File: config.mk
export PLATFORM = ihp-sg13g2
export DESIGN_NAME = freq_bcd_formatter
export DESIGN_NICKNAME = d
export VERILOG_FILES = /design/src/rtl/freq_bcd_formatter.sv
export SDC_FILE = /design/constraint.sdc
export NUM_CORES = 1
export LEC_CHECK = 0
export BUFFER_PORTS_ARGS = -buffer_cell sg13g2_buf_4
export CAP_MARGIN = 0
export CORE_MARGIN = 17
export CORE_UTILIZATION = 46
export CTS_BUF_LIST = sg13g2_buf_16
export CTS_CLUSTER_DIAMETER = 30
export DETAILED_ROUTE_END_ITERATION = 10
export PLACE_DENSITY = 0.64
export REMOVE_ABC_BUFFERS = 1
export SLEW_MARGIN = 20
export SYNTH_ARGS = -nofsm -noshare
export SYNTH_HDL_FRONTEND = slang
export SYNTH_SLANG_ARGS = --single-unit
File: constraint.sdc
create_clock -name CLK_50 -period 1.8 [get_ports CLK_50]
set_input_delay 0 -clock CLK_50 [delete_from_list [all_inputs] [get_ports CLK_50]]
set_output_delay 0 -clock CLK_50 [all_outputs]
set_load 0.005 [all_outputs]
File: src/rtl/freq_bcd_formatter.sv
// freq_bcd_formatter: serial double-dabble of a Hz count into 4 kHz-scaled LCD digits plus decimal point.
module freq_bcd_formatter #(
  parameter int CNT_W = 24
) (
  input  logic             CLK_50,
  input  logic             nRST,
  input  logic [CNT_W-1:0] count,
  input  logic             count_valid,
  output logic             busy,
  output logic             Store,
  output logic [8:0]       Latch3_LCD,
  output logic [8:0]       Latch2_LCD,
  output logic [8:0]       Latch1_LCD,
  output logic [8:0]       Latch0_LCD,
  output logic [2:0]       DotLed,
  output logic             ovf
);
  typedef enum logic [2:0] {IDLE, SHIFT, SELECT, OUT, DONE} state_t;
  localparam logic [4:0] LAST = 5'(CNT_W - 1);
  state_t           state_q, state_d;
  logic [CNT_W-1:0] bin_q, bin_d;
  logic [31:0]      bcd_q, bcd_d, adj;
  logic [4:0]       iter_q, iter_d;
  logic [2:0]       h_q, h_d, hi, sh;
  logic             busy_q, busy_d, store_q, store_d, ovf_q, ovf_d;
  logic [2:0]       dot_q, dot_d;
  logic [3:0][8:0]  lat_q, lat_d;
  logic [15:0]      win;
  always_comb begin
    state_d = state_q;
    bin_d   = bin_q;
    bcd_d   = bcd_q;
    iter_d  = iter_q;
    h_d     = h_q;
    busy_d  = busy_q;
    store_d = store_q;
    ovf_d   = ovf_q;
    dot_d   = dot_q;
    lat_d   = lat_q;
    adj     = bcd_q;
    for (int i = 0; i < 8; i++)
      if (adj[4*i +: 4] >= 4'd5) adj[4*i +: 4] = adj[4*i +: 4] + 4'd3;
    hi = 3'd0;
    for (int i = 1; i < 8; i++)
      if (bcd_q[4*i +: 4] != 4'd0) hi = 3'(i);
    sh  = (h_q > 3'd3) ? h_q - 3'd3 : 3'd0;
    win = 16'(bcd_q >> {sh, 2'b00});
    unique case (state_q)
      IDLE: if (count_valid) begin
        bin_d   = count;
        bcd_d   = '0;
        iter_d  = '0;
        busy_d  = 1'b1;
        state_d = SHIFT;
      end
      SHIFT: begin
        {bcd_d, bin_d} = {adj, bin_q} << 1;
        iter_d  = iter_q + 5'd1;
        state_d = (iter_q == LAST) ? SELECT : SHIFT;
      end
      SELECT: begin
        h_d     = hi;
        state_d = OUT;
      end
      OUT: begin
        store_d = 1'b1;
        ovf_d   = (h_q == 3'd7);
        dot_d   = (h_q <= 3'd3) ? 3'b100 : (h_q == 3'd4) ? 3'b010 : (h_q == 3'd5) ? 3'b001 : 3'b000;
        for (int j = 0; j < 4; j++)
          lat_d[j] = (h_q == 3'd7) ? 9'h12D : {1'b1, 4'h3, win[4*j +: 4]};
        state_d = DONE;
      end
      DONE: begin
        store_d = 1'b0;
        busy_d  = 1'b0;
        state_d = IDLE;
      end
      default: state_d = IDLE;
    endcase
  end
  always_ff @(posedge CLK_50 or negedge nRST) begin
    if (!nRST) begin
      state_q <= IDLE;
      bin_q   <= '0;
      bcd_q   <= '0;
      iter_q  <= '0;
      h_q     <= '0;
      busy_q  <= 1'b0;
      store_q <= 1'b0;
      ovf_q   <= 1'b0;
      dot_q   <= 3'b000;
      lat_q   <= {4{9'h120}};
    end else begin
      state_q <= state_d;
      bin_q   <= bin_d;
      bcd_q   <= bcd_d;
      iter_q  <= iter_d;
      h_q     <= h_d;
      busy_q  <= busy_d;
      store_q <= store_d;
      ovf_q   <= ovf_d;
      dot_q   <= dot_d;
      lat_q   <= lat_d;
    end
  end
  assign busy       = busy_q;
  assign Store      = store_q;
  assign ovf        = ovf_q;
  assign DotLed     = dot_q;
  assign Latch3_LCD = lat_q[3];
  assign Latch2_LCD = lat_q[2];
  assign Latch1_LCD = lat_q[1];
  assign Latch0_LCD = lat_q[0];
endmodule

==> results.cfg, run 1 <==
[status]
status = finished, violations left
violations = max-fanout violations

[placement]
dp_hpwl_um = 13500
portBuffers = 52
place_congestion = 0.510

[logic_synthesis]
synth_top_area_share_pct = 47.8
syn_inst = 610
ys_warn_count = 1
synth.avg_cell_area_um2 = 15.1
synth_top_cell_by_area = dfrbpq_1
synth-seq-area-share_pct = 47.8
synth_flop_cell = dfrbpq_1
synth.area.top_cells = dfrbpq_1 48%, nor2_1 9.3%, o21ai_1 6.5%
ys_types = 34
synth-seq-cells = 90
synth_area_um2 = 9230

[setup_path]
worstPathRequired_ns = 1.89
end_kind = register
worst_path_max_delay_cell = dfrbpq_1
cp_top_family = buffers and inverters
start_kind = register
max_stage_delay_ns = 0.22
worstPathMaxFanout = 8
cp.arrival_ns = 1.35
r2r-start = state_q[2]
r2r.worst_path.cells = 6
crit_type = register to register
worstPathCellList = nor2_1 > o21ai_1 > buf_1 > buf_1 > o21ai_1 > o21ai_1
r2r-end = bcd_q[13]
r2r_slack_ns = 0.54
path_buf_inv = 2
path_common_cell = o21ai_1

[drt]
route.detailed.drc = 0
drt-vias-per-instance = 6.18
firstDrtPassIters = 4
first_iter_violations = 260
postRouteAntennaNets = 0
routedWlPerCell_um = 25.0
top_layer = Metal4
drt-metal2-wl_um = 9060
metal3_length_um = 7820
wirelength_um = 17800
wl_metal4_um = 967
vias = 4419

[layout]
drive_above_1_share_pct = 10.8
fillers = 1025
nNetsFinal = 738
n_antenna_cell = 0
synthToLayoutAreaGrowth_pct = 19.5
multi_input_area_um2 = 3860
seq_area_um2 = 4410

[pwr]
pwr-share-clk_pct = 22.7
sw_frac_of_total_pct = 27.6
leakage_nw = 589
power_frac_seq_pct = 49.2
internal_power_mw = 6.35
p_per_area_nw_per_um2 = 795
pwr-share-comb_pct = 28.1
vdd_drop_max_v = 0.00836
power_switching_mw = 2.42

[timing]
holdWs_ns = 0.286
final-hold-violation-count = 0
layout_min_cycle_time_ns = 1.26
tightest_slew_ns = 0.302
finalSetupTns_ns = 0
fin_skew_ns = 0.00596
rsz0062_at_grt = no
setup_viol = 0
slew_violations = 0
drv_fanout = 1
relSlewSlack_pct = 88.0
fmax_ghz = 0.795
finalCritPeriodShare_pct = 69.9

[flow_run]
cap_violations = 0

[grt]
grt_pass1_wl_um = 29000
track_usage_pct = 8.08
antenna_found_initial = 0
grt_pass1_vias = 4467
overflow = 0
grt_max_degree = 17

[die]
ios = 69
start_util_pct = 48.1
die_width_um = 176
tapcell.inserted = 0
rows = 36
die-area_um2 = 30900
die_height_um = 176
core-area_um2 = 19200

[clocking]
cts.sinks = 90
cts_root_buffer = buf_16
clk_path_buf_depth = 2
cts_tree = done
numCtsBuffers = 17
h-tree-depth = 4
postCtsSetupBuffers = 0
clk_latency_ns = 0.21
path_clk_slew_ns = 0.03

[worst_hold_path]
min_from = DotLed[2]
min_path_cells = 2
min_to = DotLed[2]
hold_path_class = register to register
## area by class of cell
type	instances	share of cell area, %
Sequential cell	90	40.0
Multi-Input combinational cell	410	35.0
Timing Repair Buffer	142	15.0
Clock buffer	17	6.99
Inverter	34	1.68
Tie cell	16	1.05
Clock inverter	6	0.296
## registers in the layout (all words and copies together) (netlist names)
register,count
Latch3_LCD,4
Latch2_LCD,4
Latch0_LCD,5
busy,1
iter_q,5
DotLed,3
state_q,3
bcd_q,32
bin_q,24
Latch1_LCD,4
ovf,1
h_q,3
Store,1
## routing by layer
| layer | GRT usage, % | vias to the layer above |
|---|---|---|
| Metal1 | - | 2290 |
| Metal2 | 21.0 | 2003 |
| Metal3 | 12.3 | 126 |
| Metal4 | 0.0439 | 0 |
| Metal5 | 0 | - |
## synth_stat cells, types with 2 or more instances
cell and number:
nor2b_1 7, or4_1 3, nand3b_1 3, buf_1 46, nor4_1 13, nand3_1 13
nor3_1 28, nand2_2 2, nor2_1 118, buf_4 14, and3_1 2, inv_1 34
buf_2 9, mux2_1 18, xor2_1 3, a21o_1 13, and2_1 4, nand2b_1 11
a22oi_1 13, xnor2_1 5, a221oi_1 11, buf_8 4, a21oi_1 34, nand4_1 2
or2_1 8, dfrbpq_1 90, o21ai_1 66, nand2_1 30
## tightest hold or removal path: cells and delay by family, from the launching register on
kind	cells	cell delay (ns)
compound gates	1	0.04
flops	1	0.18
simple gates	1	0.04
## placed cells by master, fill, tap and decap left out
cell           netlist  layout
o21ai_1             66      66
tielo                1       8
nand3b_1             3       3
a22oi_1             13      13
nor2b_2              1       1
or2_1                8       8
nand2_1             30      30
dfrbpq_1            90      90
nor2b_1              7       7
buf_2                9       3
xnor2_1              5       5
a221oi_1            11      11
inv_1               34      40
buf_16               1      17
and2_2               1       1
buf_1               46      61
or4_1                3       3
and3_1               2       2
a21oi_2              1       1
buf_4               14      52
nand2b_1            11      11
a21o_1              13      13
nor2_1             118     118
mux2_1              18      18
nand3_1             13      13
and2_1               4       4
xor2_1               3       3
nand4_1              2       2
nor3_1              28      28
dlygate4sd3_1        0      26
a21oi_1             34      34
nor4_1              13      13
tiehi                1       8
nand2_2              2       2
## worst max-delay path by stage
stage               endpoint  slack [ns]  cells after the start        from
3_5_place_dp       bin_q[19]        0.55                      5  state_q[2]
5_1_grt            bin_q[18]        0.42                      5  state_q[2]
6_report           bcd_q[13]        0.54                      6  state_q[2]
2_1_floorplan  Latch2_LCD[2]        0.19                      4      h_q[0]
4_1_cts            bin_q[19]        0.53                      5  state_q[2]
3_3_place_gp       iter_q[3]        0.59                      6  state_q[0]
## per-stage QoR
step / setup WS (ns) / utilization, % / area [µm²] / std cells / total power [mW]
2_1_floorplan: 0.188 / - / 8570 / 550 / 5.78
3_3_place_gp: 0.591 / 51.0 / 9800 / 666 / 6.69
5_1_grt: 0.424 / 57.4 / 11000 / 715 / 9.29
4_1_cts: 0.532 / 57.4 / 11000 / 715 / 8.81
6_report: 0.542 / 57.4 / 11000 / 715 / 8.77
3_5_place_dp: 0.548 / 51.0 / 9800 / 666 / 6.76
## cells by family (layout without fill, tap and decap cells)
group                  after synthesis  in the layout  share of synthesized area, %
AND/OR/NAND/NOR                    246            246                          22.0
AO/OA/AOI/OAI                      138            138                          15.0
buffers and inverters              108            199                          10.2
flip-flops                          90             90                          47.8
multiplexers                        18             18                          3.54
XOR/XNOR                             8              8                          1.26
other                                2             16                         0.157
## repair_timing
| action | 4_1_cts | 5_1_grt |
|---|---|---|
| resized for setup | 0 | 0 |
| endpoints found under the hold margin | 30 | 0 |
| hold buffers | 26 | 0 |
## power groups by stage
stage	Clock, mW	Combinational [mW]	Sequential [mW]
after floorplan	0	1.60	4.19
after global placement	0	2.38	4.31
after detailed placement	0	2.43	4.33
after CTS	2.02	2.48	4.31
after global routing	2.10	2.80	4.39
final	1.99	2.47	4.31
Note: power is estimated with default switching activity, not from simulation.
==> inputs of run 2 (changes only) <==
- clock period: 1.8 -> 1.3 ns (I/O delays scaled with it)
==> run 2 against run 1 <==
  * The run still ends with max-fanout violations unresolved
  * Total power rose by 39%
  * Core utilization rose by 0.43 points
  * First-iteration DRC count fell by 15%
  * Sequential share of layout area fell by 0.30 points
==> results.cfg, run 2 (same netlist as run 1, synthesis figures left out) <==
[die]
die_width_um = 176
start_util_pct = 48.1
die-area_um2 = 30900
ios = 69
tapcell.inserted = 0
rows = 36
core-area_um2 = 19200
die_height_um = 176

[grt]
overflow = 0
antenna_found_initial = 0
grt_max_degree = 17
track_usage_pct = 7.99
grt_pass1_vias = 4625
grt_pass1_wl_um = 29000

[setup_path]
r2r_slack_ns = 0.14
worstPathRequired_ns = 1.37
r2r.worst_path.cells = 5
end_kind = register
worstPathMaxFanout = 7
r2r-end = Latch3_LCD[3]
start_kind = register
r2r-start = h_q[0]
crit_type = register to register
startpoint = h_q[0]
cp.arrival_ns = 1.23

[drt]
first_iter_violations = 221
postRouteAntennaNets = 0
wl_metal4_um = 581
drt-metal2-wl_um = 8710
wirelength_um = 17600
vias = 4395
routedWlPerCell_um = 24.4
metal3_length_um = 8320
route.detailed.drc = 0
firstDrtPassIters = 4
top_layer = Metal4
drt-vias-per-instance = 6.09

[clocking]
postCtsSetupBuffers = 0
cts-resized-gates = 0
path_clk_slew_ns = 0.02
clk_path_buf_depth = 2
numCtsBuffers = 17
cts_tree = done
clk_latency_ns = 0.22
cts.sinks = 90
cts_root_buffer = buf_16
h-tree-depth = 4
ctsHoldBuffers = 25

[layout]
top_regs = bcd_q x32, bin_q x24
final_design_area_no_fill_um2 = 11100
nNetsFinal = 745
n_antenna_cell = 0
synthToLayoutAreaGrowth_pct = 20.4
final_cell_mix = 118 x nor2_1, 90 x dfrbpq_1, 66 x o21ai_1
max_flop_register = bcd_q
mostFrequentLayoutCell = nor2_1
largest_register_ffs = 32
drive_above_1_share_pct = 11.5

[placement]
post_dp_cell_area_um2 = 9900
portBuffers = 52
place_congestion = 0.509
dp_hpwl_um = 13200

[pwr]
vdd_drop_max_v = 0.0144
sw_frac_of_total_pct = 27.4
pwr-share-clk_pct = 22.7
power_switching_mw = 3.35
leakage_nw = 584
power.total_mw = 12.2
internal_power_mw = 8.85
power_frac_seq_pct = 48.5
pwr-share-comb_pct = 28.8
p_per_area_nw_per_um2 = 1100

[timing]
fmax_ghz = 0.865
rsz0062_at_grt = no
final-hold-violation-count = 0
tightest_slew_ns = 0.292
setup_viol = 0
relSlewSlack_pct = 88.4
slew_violations = 0
finalCritPeriodShare_pct = 88.9
finalSetupTns_ns = 0
layout_min_cycle_time_ns = 1.16
drv_fanout = 1
fin_skew_ns = 0.00655

[status]
violations = max-fanout violations
status = finished, violations left

[flow_run]
cap_violations = 0

[worst_hold_path]
hold_path_class = input port to asynchronous set/reset pin
run 2: worst max path at each step:
stage | endpoint | slack, ns | cells after the start
floorplan | Latch2_LCD[2] | -0.31 | 4
global placement | bcd_q[7] | 0.19 | 5
detailed placement | bin_q[19] | 0.14 | 6
CTS | bcd_q[7] | 0.15 | 5
global route | bin_q[19] | 0.02 | 6
finish | Latch3_LCD[3] | 0.14 | 5
run 2: area by class of cell:
cell class	count	area, µm²
timing repair buffer	149	1730
clock buffer	17	771
sequential	90	4410
fill	1033	8090
tie	16	116
inverter	34	185
multi-input combinational	410	3860
clock inverter	6	32.7
run 2: per-stage QoR:
| stage | util [%] | setup WS, ns | cells | hold slack (ns) |
|---|---|---|---|---|
| 6_report | 57.9 | 0.144 | 722 | 0.00807 |
| 5_1_grt | 57.9 | 0.0172 | 722 | 0.00641 |
| 4_1_cts | 57.9 | 0.145 | 722 | 0.00339 |
| 3_5_place_dp | 51.5 | 0.144 | 674 | 0.188 |
| 3_3_place_gp | 51.5 | 0.192 | 674 | 0.187 |
| 2_1_floorplan | - | -0.312 | 550 | 0.0970 |
run 2: routing by layer:
metal	global-route usage [%]	vias up
Metal4	0.0731	0
Metal1	-	2307
Metal2	19.6	2005
Metal5	0	-
Metal3	13.0	83
run 2: power by group through the flow:
stage / clock network [mW] / registers [mW] / logic [mW]
2_1_floorplan: 0 / 5.80 / 2.21
3_3_place_gp: 0 / 5.92 / 3.40
3_5_place_dp: 0 / 5.95 / 3.45
4_1_cts: 2.81 / 5.93 / 3.52
5_1_grt: 2.91 / 6.04 / 3.97
6_report: 2.76 / 5.92 / 3.51
run 2: critical path: stages (launching register included):
cell and delay [ns]:
dfrbpq_1 0.24, xor2_1 0.19, and2_2 0.18, buf_1 0.16, a21oi_1 0.10, a221oi_1 0.15
==> inputs of run 3 (changes only) <==
- REMOVE_ABC_BUFFERS: 1 -> unset
==> run 3 against run 2 <==
  * The run still ends with max-fanout violations unresolved
  * Combinational power is essentially flat
  * Hold slack gained 0.28 ns
  * Sequential cell count is the same
  * Setup slack lost 0.052 ns
  * Sequential power is essentially flat
==> results.cfg, run 3 (same netlist as run 1, synthesis figures left out) <==
[timing]
rsz0062_at_grt = no
relSlewSlack_pct = 84.9
fmax_ghz = 0.828
fin_skew_ns = 0.00930
tightest_slew_ns = 0.379
finalCritPeriodShare_pct = 92.9
drv_fanout = 1
finalSetupTns_ns = 0
slew_violations = 0
setup_viol = 0
layout_min_cycle_time_ns = 1.21
final-hold-violation-count = 0

[clocking]
cts-resized-gates = 0
path_clk_slew_ns = 0.02
h-tree-depth = 4
clk_path_buf_depth = 2
cts.sinks = 90
numCtsBuffers = 17
ctsHoldBuffers = 26
postCtsSetupBuffers = 0
clk_latency_ns = 0.22
cts_root_buffer = buf_16
cts_tree = done

[pwr]
power_frac_seq_pct = 48.5
internal_power_mw = 8.85
power_switching_mw = 3.39
sw_frac_of_total_pct = 27.7
power.total_mw = 12.2
vdd_drop_max_v = 0.0161
p_per_area_nw_per_um2 = 1100
pwr-share-comb_pct = 28.9
leakage_nw = 586
pwr-share-clk_pct = 22.7

[grt]
overflow = 0
grt_pass1_vias = 4469
grt_max_degree = 17
track_usage_pct = 8.13
antenna_found_initial = 0
grt_pass1_wl_um = 29100

[setup_path]
worstPathRequired_ns = 1.38
worstPathMaxFanout = 8
start_kind = register
r2r_slack_ns = 0.09
crit_type = register to register
r2r-start = h_q[1]
r2r.worst_path.cells = 6
r2r-end = Latch1_LCD[2]
cp.arrival_ns = 1.29
end_kind = register

[placement]
dp_hpwl_um = 13600
numPlacedInstances = 674
portBuffers = 52
place_congestion = 0.499

[layout]
stdcell_count = 723
mostFrequentLayoutCell = nor2_1
nNetsFinal = 746
largest_register_ffs = 32
n_antenna_cell = 0
top_regs = bcd_q x32, bin_q x24
final_cell_mix = 118 x nor2_1, 90 x dfrbpq_1, 66 x o21ai_1
max_flop_register = bcd_q
fin_util_pct = 57.8
synthToLayoutAreaGrowth_pct = 20.3
drive_above_1_share_pct = 11.9

[die]
die-area_um2 = 30900
die_height_um = 176
tapcell.inserted = 0
start_util_pct = 48.1
ios = 69
die_width_um = 176
core-area_um2 = 19200
rows = 36

[drt]
route.detailed.drc = 0
drt-vias-per-instance = 6.16
postRouteAntennaNets = 0
vias = 4451
first_iter_violations = 388
firstDrtPassIters = 4
routedWlPerCell_um = 25.0
wirelength_um = 18100

[worst_hold_path]
min_to = DotLed[2]
min_from = DotLed[2]
min_path_cells = 2
hold_path_class = register to register

[flow_run]
cap_violations = 0

[status]
violations = max-fanout violations
status = finished, violations left
## run 3: cell types whose count changed in the layout (fill, tap and decap cells not counted), sizes merged
cell / before / now
dlygate4sd3: 25 / 26
## run 3: final cells by class
cell class / instances / area [µm²]
Timing Repair Buffer: 150 / 1730
Clock inverter: 6 / 32.7
Inverter: 34 / 185
Sequential cell: 90 / 4410
Fill cell: 1021 / 8100
Multi-Input combinational cell: 410 / 3860
Tie cell: 16 / 116
Clock buffer: 17 / 771
## run 3: worst max-delay path: stages, from the launching register on
cell      delay (ns)
dfrbpq_1        0.25
xor2_1          0.18
buf_1           0.13
buf_1           0.20
mux2_1          0.21
nor2_1          0.07
a221oi_1        0.05
## run 3: worst max-delay path by stage
stage / from / end / depth (start not counted)
finish: h_q[1] / Latch1_LCD[2] / 6
global route: state_q[2] / iter_q[1] / 5
CTS: h_q[1] / Latch0_LCD[3] / 6
detailed placement: h_q[0] / Latch0_LCD[3] / 6
global placement: state_q[1] / DotLed[1] / 5
floorplan: h_q[1] / Latch2_LCD[2] / 7
## run 3: routing by layer
metal / vias up / routed length (µm) / track usage (%)
Metal1: 2307 / - / -
Metal2: 2036 / 9420 / 21.4
Metal3: 106 / 7970 / 12.1
Metal4: 2 / 645 / 0.146
Metal5: - / 31 / 0
## run 3: per-stage QoR
step / hold slack, ns / worst slack, ns / instance area, µm²
finish: 0.285 / 0.0919 / 11100
global route: 0.305 / 0.0233 / 11100
CTS: 0.290 / 0.113 / 11100
detailed placement: 0.185 / 0.121 / 9880
global placement: 0.185 / 0.167 / 9880
floorplan: 0.0970 / 0.189 / 9330
## run 3: power groups by stage
stage | logic [mW] | clock network (mW) | registers, mW
finish | 3.53 | 2.77 | 5.93
global route | 3.95 | 2.93 | 6.05
global placement | 3.38 | 0 | 5.93
floorplan | 2.80 | 0 | 5.58
CTS | 3.54 | 2.82 | 5.94
detailed placement | 3.46 | 0 | 5.96
